$ cat config.mk
export PLATFORM = asap7
export DESIGN_NAME = fp32_div_iter
export DESIGN_NICKNAME = d
export VERILOG_FILES = /design/src/rtl/fp32_div_pkg.sv /design/src/rtl/div_step_nr.sv /design/src/rtl/fp32_div_iter.sv
export SDC_FILE = /design/constraint.sdc
export NUM_CORES = 1
export LEC_CHECK = 0
export ABC_AREA = 1
export BUFFER_PORTS_ARGS = -buffer_cell BUFx4_ASAP7_75t_R
export CAP_MARGIN = 25
export CORE_ASPECT_RATIO = 1.1
export CORE_UTILIZATION = 67
export CORNER = WC
export DETAILED_ROUTE_END_ITERATION = 16
export PLACE_DENSITY = 0.95
export SLEW_MARGIN = 20
export SYNTH_ARGS = -nofsm -noshare
export SYNTH_HDL_FRONTEND = slang
export SYNTH_SLANG_ARGS = --single-unit
$ cat constraint.sdc
# times in ps, capacitances in fF
create_clock -name clk -period 1940 [get_ports clk]
set_input_delay 388 -clock clk [delete_from_list [all_inputs] [get_ports clk]]
set_output_delay 388 -clock clk [all_outputs]
set_load 2 [all_outputs]
$ cat src/rtl/fp32_div_pkg.sv
// Shared types and constants for the iterative binary32 divider.
package fp32_div_pkg;

    typedef enum logic [1:0] {
        IDLE,
        ITER,
        ROUND,
        DONE
    } divStateT;

    localparam int          BIAS   = 127;
    localparam logic [31:0] QNAN   = 32'h7FC0_0000;
    localparam int          N_ITER = 26;
    localparam int          REM_W  = 27;
    localparam int          EXP_W  = 10;

endpackage

$ cat src/rtl/div_step_nr.sv
// One non-restoring division step over the signed partial remainder.
// With forceSub set the remainder is not doubled and mb is always subtracted,
// which turns the same cell into the initial R0 = ma - mb load.
module div_step_nr
    import fp32_div_pkg::*;
(
    input  logic [REM_W-1:0] R_prev,
    input  logic [23:0]      mb,
    input  logic             forceSub,
    output logic [REM_W-1:0] R_next,
    output logic             qbit
);

    logic [REM_W-1:0] shifted;
    logic [REM_W-1:0] mbExt;

    // Shift-then-add/subtract selected by the sign of the previous remainder.
    always_comb begin
        mbExt   = {{(REM_W-24){1'b0}}, mb};
        shifted = forceSub ? R_prev : {R_prev[REM_W-2:0], 1'b0};
        if (forceSub || !R_prev[REM_W-1]) begin
            R_next = shifted - mbExt;
        end else begin
            R_next = shifted + mbExt;
        end
        qbit = ~R_next[REM_W-1];
    end

endmodule

$ cat src/rtl/fp32_div_iter.sv
// Sequential binary32 divider: special-case decode, 26 non-restoring quotient
// bits (one per clock), then RNE rounding and packing with a start/done handshake.
module fp32_div_iter
    import fp32_div_pkg::*;
(
    input  logic        clk,
    input  logic        rst,
    input  logic        start,
    input  logic [31:0] a,
    input  logic [31:0] b,
    output logic        busy,
    output logic        done,
    output logic [31:0] q,
    output logic        invalid,
    output logic        div_by_zero,
    output logic        overflow,
    output logic        underflow
);

    localparam logic [EXP_W-1:0] EXP_OFF = EXP_W'(BIAS - 1);

    divStateT         state, stateNext;
    logic [4:0]       iterCount;
    logic [23:0]      maReg, mbReg;
    logic             signReg;
    logic [EXP_W-1:0] eBase;
    logic [REM_W-1:0] remReg;
    logic [25:0]      quoReg;

    logic [7:0]       expA, expB;
    logic             aZero, bZero, aInf, bInf, aNan, bNan, signIn;
    logic             specHit, specInv, specDbz;
    logic [31:0]      specQ;

    logic [REM_W-1:0] stepPrev, stepNext;
    logic [23:0]      stepMb;
    logic             stepForce, stepQbit;

    logic [REM_W-1:0] remFix;
    logic             remNz, guardBit, stickyBit, roundUp;
    logic [23:0]      mant, mantRnd;
    logic [24:0]      mantSum;
    logic [EXP_W-1:0] eNorm, eRnd;
    logic [31:0]      roundQ;
    logic             roundOvf, roundUnf;

    // Classify the incoming operands; denormals count as zero.
    always_comb begin
        expA   = a[30:23];
        expB   = b[30:23];
        signIn = a[31] ^ b[31];
        aZero  = (expA == 8'h00);
        bZero  = (expB == 8'h00);
        aInf   = (expA == 8'hFF) && (a[22:0] == 23'd0);
        bInf   = (expB == 8'hFF) && (b[22:0] == 23'd0);
        aNan   = (expA == 8'hFF) && (a[22:0] != 23'd0);
        bNan   = (expB == 8'hFF) && (b[22:0] != 23'd0);
    end

    // Resolve special operand combinations in priority order.
    always_comb begin
        specHit = 1'b1;
        specQ   = 32'd0;
        specInv = 1'b0;
        specDbz = 1'b0;
        if (aNan || bNan || (aZero && bZero) || (aInf && bInf)) begin
            specQ   = QNAN;
            specInv = 1'b1;
        end else if (bZero && !aInf) begin
            specQ   = {signIn, 8'hFF, 23'd0};
            specDbz = 1'b1;
        end else if (aInf) begin
            specQ   = {signIn, 8'hFF, 23'd0};
        end else if (bInf || aZero) begin
            specQ   = {signIn, 31'd0};
        end else begin
            specHit = 1'b0;
        end
    end

    // The step cell computes R0 from the raw operands in IDLE and R_i otherwise.
    always_comb begin
        stepForce = (state == IDLE);
        stepPrev  = stepForce ? {{(REM_W-24){1'b0}}, 1'b1, a[22:0]} : remReg;
        stepMb    = stepForce ? {1'b1, b[22:0]} : mbReg;
    end

    div_step_nr uStep (
        .R_prev   (stepPrev),
        .mb       (stepMb),
        .forceSub (stepForce),
        .R_next   (stepNext),
        .qbit     (stepQbit)
    );

    // Normalize the 26-bit quotient, round to nearest even and pack.
    always_comb begin
        remFix = remReg[REM_W-1] ? remReg + {{(REM_W-24){1'b0}}, mbReg} : remReg;
        remNz  = |remFix;
        if (quoReg[25]) begin
            mant      = quoReg[25:2];
            guardBit  = quoReg[1];
            stickyBit = quoReg[0] | remNz;
            eNorm     = eBase + EXP_W'(1);
        end else begin
            mant      = quoReg[24:1];
            guardBit  = quoReg[0];
            stickyBit = remNz;
            eNorm     = eBase;
        end
        roundUp = guardBit & (stickyBit | mant[0]);
        mantSum = {1'b0, mant} + {24'd0, roundUp};
        if (mantSum[24]) begin
            mantRnd = 24'h80_0000;
            eRnd    = eNorm + EXP_W'(1);
        end else begin
            mantRnd = mantSum[23:0];
            eRnd    = eNorm;
        end
        roundOvf = ($signed(eRnd) >= $signed(EXP_W'(255)));
        roundUnf = ($signed(eRnd) <= $signed(EXP_W'(0)));
        if (roundOvf) begin
            roundQ = {signReg, 8'hFF, 23'd0};
        end else if (roundUnf) begin
            roundQ = {signReg, 31'd0};
        end else begin
            roundQ = {signReg, eRnd[7:0], mantRnd[22:0]};
        end
    end

    // Next-state and handshake outputs.
    always_comb begin
        stateNext = state;
        busy      = 1'b0;
        done      = 1'b0;
        case (state)
            IDLE: begin
                if (start) begin
                    stateNext = specHit ? DONE : ITER;
                end
            end
            ITER: begin
                busy = 1'b1;
                if (iterCount == 5'(N_ITER - 1)) begin
                    stateNext = ROUND;
                end
            end
            ROUND: begin
                busy      = 1'b1;
                stateNext = DONE;
            end
            DONE: begin
                done      = 1'b1;
                stateNext = IDLE;
            end
            default: stateNext = IDLE;
        endcase
    end

    // State, datapath registers and result/flag registers.
    always_ff @(posedge clk) begin
        if (rst) begin
            state       <= IDLE;
            iterCount   <= '0;
            maReg       <= '0;
            mbReg       <= '0;
            signReg     <= 1'b0;
            eBase       <= '0;
            remReg      <= '0;
            quoReg      <= '0;
            q           <= '0;
            invalid     <= 1'b0;
            div_by_zero <= 1'b0;
            overflow    <= 1'b0;
            underflow   <= 1'b0;
        end else begin
            state <= stateNext;
            case (state)
                IDLE: begin
                    if (start) begin
                        signReg     <= signIn;
                        maReg       <= {1'b1, a[22:0]};
                        mbReg       <= {1'b1, b[22:0]};
                        eBase       <= {2'b00, expA} - {2'b00, expB} + EXP_OFF;
                        remReg      <= stepNext;
                        quoReg      <= {25'd0, stepQbit};
                        iterCount   <= 5'd1;
                        invalid     <= specHit & specInv;
                        div_by_zero <= specHit & specDbz;
                        overflow    <= 1'b0;
                        underflow   <= 1'b0;
                        if (specHit) begin
                            q <= specQ;
                        end
                    end
                end
                ITER: begin
                    remReg    <= stepNext;
                    quoReg    <= {quoReg[24:0], stepQbit};
                    iterCount <= iterCount + 5'd1;
                end
                ROUND: begin
                    q         <= roundQ;
                    overflow  <= roundOvf;
                    underflow <= roundUnf;
                end
                default: ;
            endcase
        end
    end

endmodule
; ---- Word-level counts from Yosys, hierarchy flattened
; Index checks and enable logic that the tools add are counted.
[word_totals]
reg_bits = 131
latch_bits = 0
mem_bits_rw = 0
mem_bits_ro = 0
input_bits = 67
output_inout_bits = 38
elab_cells = 111
n_memories = 0
[classes]
n_addsub = 9
multipliers = 0
n_div = 0
magnitude_cmp = 2
eq_ne = 9
n_shift = 0
n_mux = 42
n_bitwise = 7
reduce_logical = 30
[ops]
columns = operator, count
row1 = $mux W32, 6
row2 = $mux W27, 5
row3 = $pmux W32 S2, 1
row4 = $mux W31, 2
row5 = $add A27 B24 Y27, 2
row6 = $pmux W27 S2, 1
row7 = $pmux W26 S2, 1
row8 = $mux W24, 2
row9 = $logic_not A23 Y1, 2
row10 = $reduce_bool A23 Y1, 2
row11 = $reduce_or A27 Y1, 1
row12 = $sub A27 B24 Y27, 1
row13 = $mux W26, 1
row14 = $add A24 B1 Y25, 1
row15 = $mux W23, 1
row16 = $add A10 B1 Y10 const B, 2
row17 = $mux W10, 2
row18 = $eq A8 B8 Y1 const B, 2
row19 = $logic_not A8 Y1, 2
row20 = $mux W1, 12
row21 = $add A9 B8 Y10 const B, 1
row22 = $ge A10 B9 Y1 const B, 1
row23 = $le A10 B1 Y1 const B, 1
row24 = $pmux W5 S2, 1
row25 = other kinds (22), 46

; ---- Longest topological paths before layout
[logic_depth]
depth_word = 13
mapped_depth = 26
depth_no_buf = 24

; ---- By module
; From an unflattened synthesis, not the netlist that was laid out.
[hier_totals]
hier_cells = 2002
hier_area_um2 = 215.959
[by_module_without_submodules]
columns = mod, n_inst, cells_per_inst, area_each_um2, seq_area_each_um2
row1 = fp32_div_iter, 1, 1372, 153.950, 38.200
row2 = div_step_nr, 1, 630, 62.009, 0.000

; ---- Least setup slack after synthesis
; Ideal clock, no wire load.
[synth_path]
path_kind = input to register
from = input port b[1]
to = register remReg[20]
setup_ps = 30.0
arrival_ps = 1031.1
required_time_ps = 1910.0
setup_slack_ps = 878.8
cell_stages = 22
n_path_buf = 0
cell_sequence = AOI21x1 NAND2x2 NAND2x1 OAI22x1 FAx1 FAx1 INVx1 NOR2x1 AOI21x1 OAI21x1 INVx1 FAx1 INVx1 AND2x2 AO21x1 AOI21x1 OAI21x1 NAND2x1 OAI21x1 AOI21x1 OR2x2 AOI21x1
[synth_between]
elab_chain_cells = 5
elab_cells_between_ends = 6
cone_classes = add/sub: 2 / mux: 4
[synth_rtl]
columns = item, line_no
row1 = "start, declared", fp32_div_iter.sv:10  ; input logic [31:0] b,
row2 = $mux W24 *, fp32_div_iter.sv:85  ; stepMb = stepForce ? {1'b1, b[22:0]} : mbReg;
row3 = $add A27 B24 Y27 / $sub A27 B24 Y27 (equally long branches), "div_step_nr.sv:24, div_step_nr.sv:22"
row4 = $mux W27 *, div_step_nr.sv:21  ; if (forceSub || !R_prev[REM_W-1]) begin
row5 = $mux W27, fp32_div_iter.sv:180  ; if (start) begin
row6 = $pmux W27 S2 *, fp32_div_iter.sv:178  ; case (state)
row7 = "end signal, assigned", fp32_div_iter.sv:185  ; remReg <= stepNext;
row8 = "end signal, assigned", fp32_div_iter.sv:198  ; remReg <= stepNext;
row9 = "end, declared", fp32_div_iter.sv:27  ; logic [REM_W-1:0] remReg;
; Every way passes the cells marked *; elsewhere a longest branch is shown, timed or not. The select of a mux whose other input is x is not followed.
; A chain may end at the register's enable or synchronous reset.

; ---- Worst setup path in the final report
[layout_path]
from = register state[1]
to = register remReg[20]
[layout_between]
elab_chain_cells = 7
elab_cells_between_ends = 15
cone_classes = add/sub: 2 / eq/ne: 2 / mux: 6 / reduce/logical: 5
[layout_rtl]
columns = item, line_no
row1 = "start, declared", fp32_div_iter.sv:22  ; divStateT state, stateNext;
row2 = "start signal, assigned", fp32_div_iter.sv:177  ; state <= stateNext;
row3 = $logic_not A2 Y1, "fp32_div_iter.sv:83, fp32_div_iter.sv:178"
row4 = $mux W27, fp32_div_iter.sv:84  ; stepPrev = stepForce ? {{(REM_W-24){1'b0}}, 1'b1, a[22:0]} : remReg;
row5 = $mux W27 / $logic_not A1 Y1 (equally long branches), "div_step_nr.sv:20, div_step_nr.sv:21"
row6 = $add A27 B24 Y27 (tied with other cells), div_step_nr.sv:24  ; R_next = shifted + mbExt;
row7 = $mux W27, div_step_nr.sv:21
row8 = $mux W27, fp32_div_iter.sv:180
row9 = $pmux W27 S2, fp32_div_iter.sv:178
; Parallel ways exist; a longest one is shown, timed or not. The select of a mux whose other input is x is not followed.

==> results.tsv <==
stage	metric	value	unit
worst_hold_path	hold_depth	1	
timing	worstMarginPinSlew	242	ps
clocking	hold_buffers	0	
clocking	cts_tree	built	
floorplanning	ios	105	
clocking	cts_root_buf	BUFx4	
logic_synthesis	synthTopCellsByArea	DFFHQNx1 (19%), AOI21x1 (9.7%), NAND2x1 (9.2%)	
critical_path	crit_fanout	50	
detailed_routing	routed_wl	4.09	mm
critical_path	critical_path.max_stage_delay	174	ps
worst_hold_path	hp-class	reg2reg	
logic_synthesis	synth_fp_nets	1866	
logic_synthesis	synthCells	1787	
clocking	cts_sinks	131	
logic_synthesis	avgSynthCellArea	0.110	µm²
power_and_ir_drop	switchingPower	164	µW
critical_path	arrival	1228	ps
cells_and_area	regArea	38.3	µm²
clocking	h-tree-depth	4	
floorplanning	die_height	20.0	µm
clocking	clockBufferDepth	2	
global_route	grt_start_max_net_pins	51	
detailed_routing	viasPerCell	7.58	
critical_path	crit_top_cell	AOI21x1	
logic_synthesis	async_reset_ff_share	0	%
logic_synthesis	synth-compound-area-share	29.1	%
logic_synthesis	synth_seq_cells	131	
global_route	overflow	0	
job	maxCapViolations	0	
timing	fin_worst_skew	9.20	ps
critical_path	crit_path_start_kind	flip-flop	
power_and_ir_drop	p_int	214	µW
cells_and_area	multi_input_area	139	µm²
critical_path	cp_cell_sequence	NAND2x2, INVx4, AOI21x1, NAND2x2, NAND2x1, OAI22x1, FAx1, FAx1, INVx1, NOR2x1, AOI21x1, OAI21x1, INVx1, FAx1, INVx1, AND2x2, AO21x1, AOI21x1, OAI21x1, NAND2x1, OAI21x1, AOI21x1, OR2x2, AOI21x1	
floorplanning	die_area	367	µm²
timing	finalSetupViolCount	0	
place	place_congestion	0.574	
worst_hold_path	hold_path_startpoint	remReg[2]	
outcome	status	finished, final reports clean	
place	dpl_cell_area	205	µm²
global_route	grt_use_total	13.3	%
logic_synthesis	synth_cell_types	44	
critical_path	cp_slowest_cell	DFFHQNx3	
logic_synthesis	ys.flop_type	DFFHQNx1	
detailed_routing	final_antenna_net_count	0	
timing	setup_tns	0	ps
timing	timing.fmax	0.888	GHz
detailed_routing	num_vias	14987	
timing	max_slew_margin	24.4	%
place	numPortBuffers	104	
timing	hold_viol_final	0	
floorplanning	core_area	291	µm²
power_and_ir_drop	power_density	1790	mW/mm²
power_and_ir_drop	p_sw_share	43.1	%
critical_path	r2r_start	state[1]	
logic_synthesis	synth_top_area_share	19.4	%
timing	rsz0062_at_grt	no	
critical_path	crit_type	reg2reg	
critical_path	cpLargestDelayFamily	compound AO/OA/AOI/OAI gates	
timing	finalCritPeriodShare	58.0	%
clocking	clk_latency	128	ps
power_and_ir_drop	pwr-share-clk	20.3	%
floorplanning	num_rows	66	
cells_and_area	layout-drive-gt1-share	29.5	%
cells_and_area	finalInstanceArea	213	µm²
power_and_ir_drop	p_seq_share	22.8	%
clocking	cts-resized-gates	0	
logic_synthesis	netlist_area	197	µm²
floorplanning	chipWidth	18.4	µm
critical_path	endpoint_kind	flip-flop	
global_route	grt_pass1_wl	6.55	mm
cells_and_area	syn_to_final_growth	8.15	%
timing	drv_slew	0	
clocking	clkSlewWorstSetupHoldPaths	25	ps
critical_path	r2r_cells	24	
worst_hold_path	hold_path_end	remReg[2]	
detailed_routing	drt_iter0_drc	317	
power_and_ir_drop	vdd.ir_drop.worst	0.838	mV
logic_synthesis	synth_top_area_cell	DFFHQNx1	
floorplanning	floorplan.initialDensity	67.8	%
cells_and_area	num-fill-cells	1279	
cells_and_area	antennaDiodeCount	0	
power_and_ir_drop	p_comb_share	56.9	%
place	hpwl	3.13	mm
detailed_routing	drc	0	
critical_path	path_buf_inv	4	
critical_path	rrSetupSlack	814	ps
logic_synthesis	synth_comb_area_leader	simple AND/OR/NAND/NOR gates	
power_and_ir_drop	leakage	2600	nW
detailed_routing	wl_per_cell	2.07	µm
logic_synthesis	synth_fa_ha_area_share	1.71	%
critical_path	crit_required	2042	ps
detailed_routing	firstDrtPassIters	6	
logic_synthesis	synth_xor_area_share	8.40	%
global_route	grt_pass1_vias	14115	
cells_and_area	fin_nets	1912	
clocking	cts_setup_buffers	0	
clocking	cts_buffers	17	
logic_synthesis	synth_simple_gate_area_share	31.2	%
timing	finalCriticalPeriod	1126	ps
logic_synthesis	ys_seq_area_share	19.4	%
critical_path	r2r-end	remReg[20]	
logic_synthesis	ys_warn_count	1	
==> synthesized netlist by cell type (4+ instances only) <==
| cell | instances |
|---|---|
| AND2x2 | 126 |
| AND3x1 | 25 |
| AND4x1 | 5 |
| AO21x1 | 135 |
| AO32x1 | 26 |
| AOI21x1 | 164 |
| AOI221x1 | 4 |
| AOI22x1 | 4 |
| BUFx2 | 76 |
| BUFx3 | 5 |
| BUFx4f | 5 |
| BUFx6f | 6 |
| DFFHQNx1 | 131 |
| FAx1 | 12 |
| INVx1 | 271 |
| INVx2 | 6 |
| MAJx2 | 7 |
| NAND2x1 | 208 |
| NAND2x2 | 9 |
| NAND3x1 | 49 |
| NOR2x1 | 140 |
| NOR2x2 | 10 |
| NOR3x1 | 7 |
| OA211x2 | 24 |
| OA21x2 | 90 |
| OAI21x1 | 77 |
| OR2x2 | 6 |
| OR3x1 | 17 |
| OR4x1 | 17 |
| OR5x1 | 6 |
| XNOR2x2 | 26 |
| XOR2x2 | 75 |
==> how the worst max path moves through the flow <==
| stage | start | to | slack, ps | cells past startpoint |
|---|---|---|---|---|
| 2_1_floorplan | b[1] | remReg[20] | 879 | 22 |
| 3_3_place_gp | b[1] | remReg[20] | 781 | 23 |
| 3_5_place_dp | b[1] | remReg[20] | 762 | 23 |
| 4_1_cts | state[1] | remReg[20] | 832 | 24 |
| 5_1_grt | state[1] | remReg[20] | 778 | 24 |
| 6_report | state[1] | remReg[20] | 814 | 24 |
==> power by group through the flow <==
stage | Sequential [mW] | Combinational (mW) | Clock, mW
after floorplan | 0.0867 | 0.193 | 0
after global placement | 0.0883 | 0.208 | 0
after detailed placement | 0.0886 | 0.213 | 0
after CTS | 0.0867 | 0.215 | 0.0769
after global routing | 0.0874 | 0.225 | 0.0790
final | 0.0869 | 0.217 | 0.0773
==> metal layers <==
| metal | global-route usage [%] | wire [µm] |
|---|---|---|
| M2 | 26.9 | 1290 |
| M3 | 30.8 | 2270 |
| M4 | 2.18 | 374 |
| M5 | 3.84 | 156 |
| M6 | 0 | 1 |
| M7 | 0 | 0 |
==> through the flow <==
| step | std cells | utilization (%) | hold slack [ps] | worst slack, ps | power (mW) |
|---|---|---|---|---|---|
| 4_1_cts | 1976 | 73.2 | 89.4 | 832 | 0.378 |
| 2_1_floorplan | 1787 | - | 83.5 | 879 | 0.279 |
| 5_1_grt | 1978 | 73.3 | 92.3 | 778 | 0.391 |
| 3_3_place_gp | 1940 | 70.4 | 85.9 | 781 | 0.297 |
| 6_report | 1978 | 73.3 | 88.2 | 814 | 0.381 |
| 3_5_place_dp | 1944 | 70.7 | 89.3 | 762 | 0.301 |
==> state kept, by name, summed over array words and instances (netlist names) <==
signal,flops
quoReg,26
state,2
underflow,1
div_by_zero,1
q,32
overflow,1
iterCount,5
signReg,1
mbReg,24
remReg,27
eBase,10
invalid,1
==> cells in the final DEF (no fill, tap or decap), drive strengths merged <==
cell,netlist,final
XOR2,77,77
BUF,93,140
NOR3,7,7
AND5,3,3
OR5,6,6
AOI22,4,4
AO221,2,2
OAI22,2,2
AOI21,164,164
NAND3,51,51
INV,278,284
NOR2,150,150
AO22,1,1
OA211,24,24
OA21,90,90
XNOR2,26,26
OAI21,77,77
MAJ,7,7
FA,12,12
CKINVDC,0,6
AO32,26,26
NAND2,217,217
AO21,135,135
OR2,6,6
AND4,6,6
OR3,17,17
OR4,17,17
AO31,1,1
AND3,26,26
AND2,126,126
AOI221,4,4
OA22,1,1
DFFHQN,131,131
==> kinds of logic (layout without fill, tap and decap cells) <==
kind of cell | Yosys count | in the layout
xor+xnor | 103 | 103
flops | 131 | 131
compound gates | 531 | 531
fa+ha+maj | 19 | 19
simple gates | 632 | 632
buf+inv | 371 | 430
==> cell type report <==
cell class,instances,area share [%]
inverter,278,5.81
tap,132,1.81
timing repair buffer,120,5.84
clock buffer,20,2.20
clock inverter,12,1.23
multi-input combinational,1285,65.2
sequential,131,18.0
Note: power is estimated with default switching activity, not from simulation.
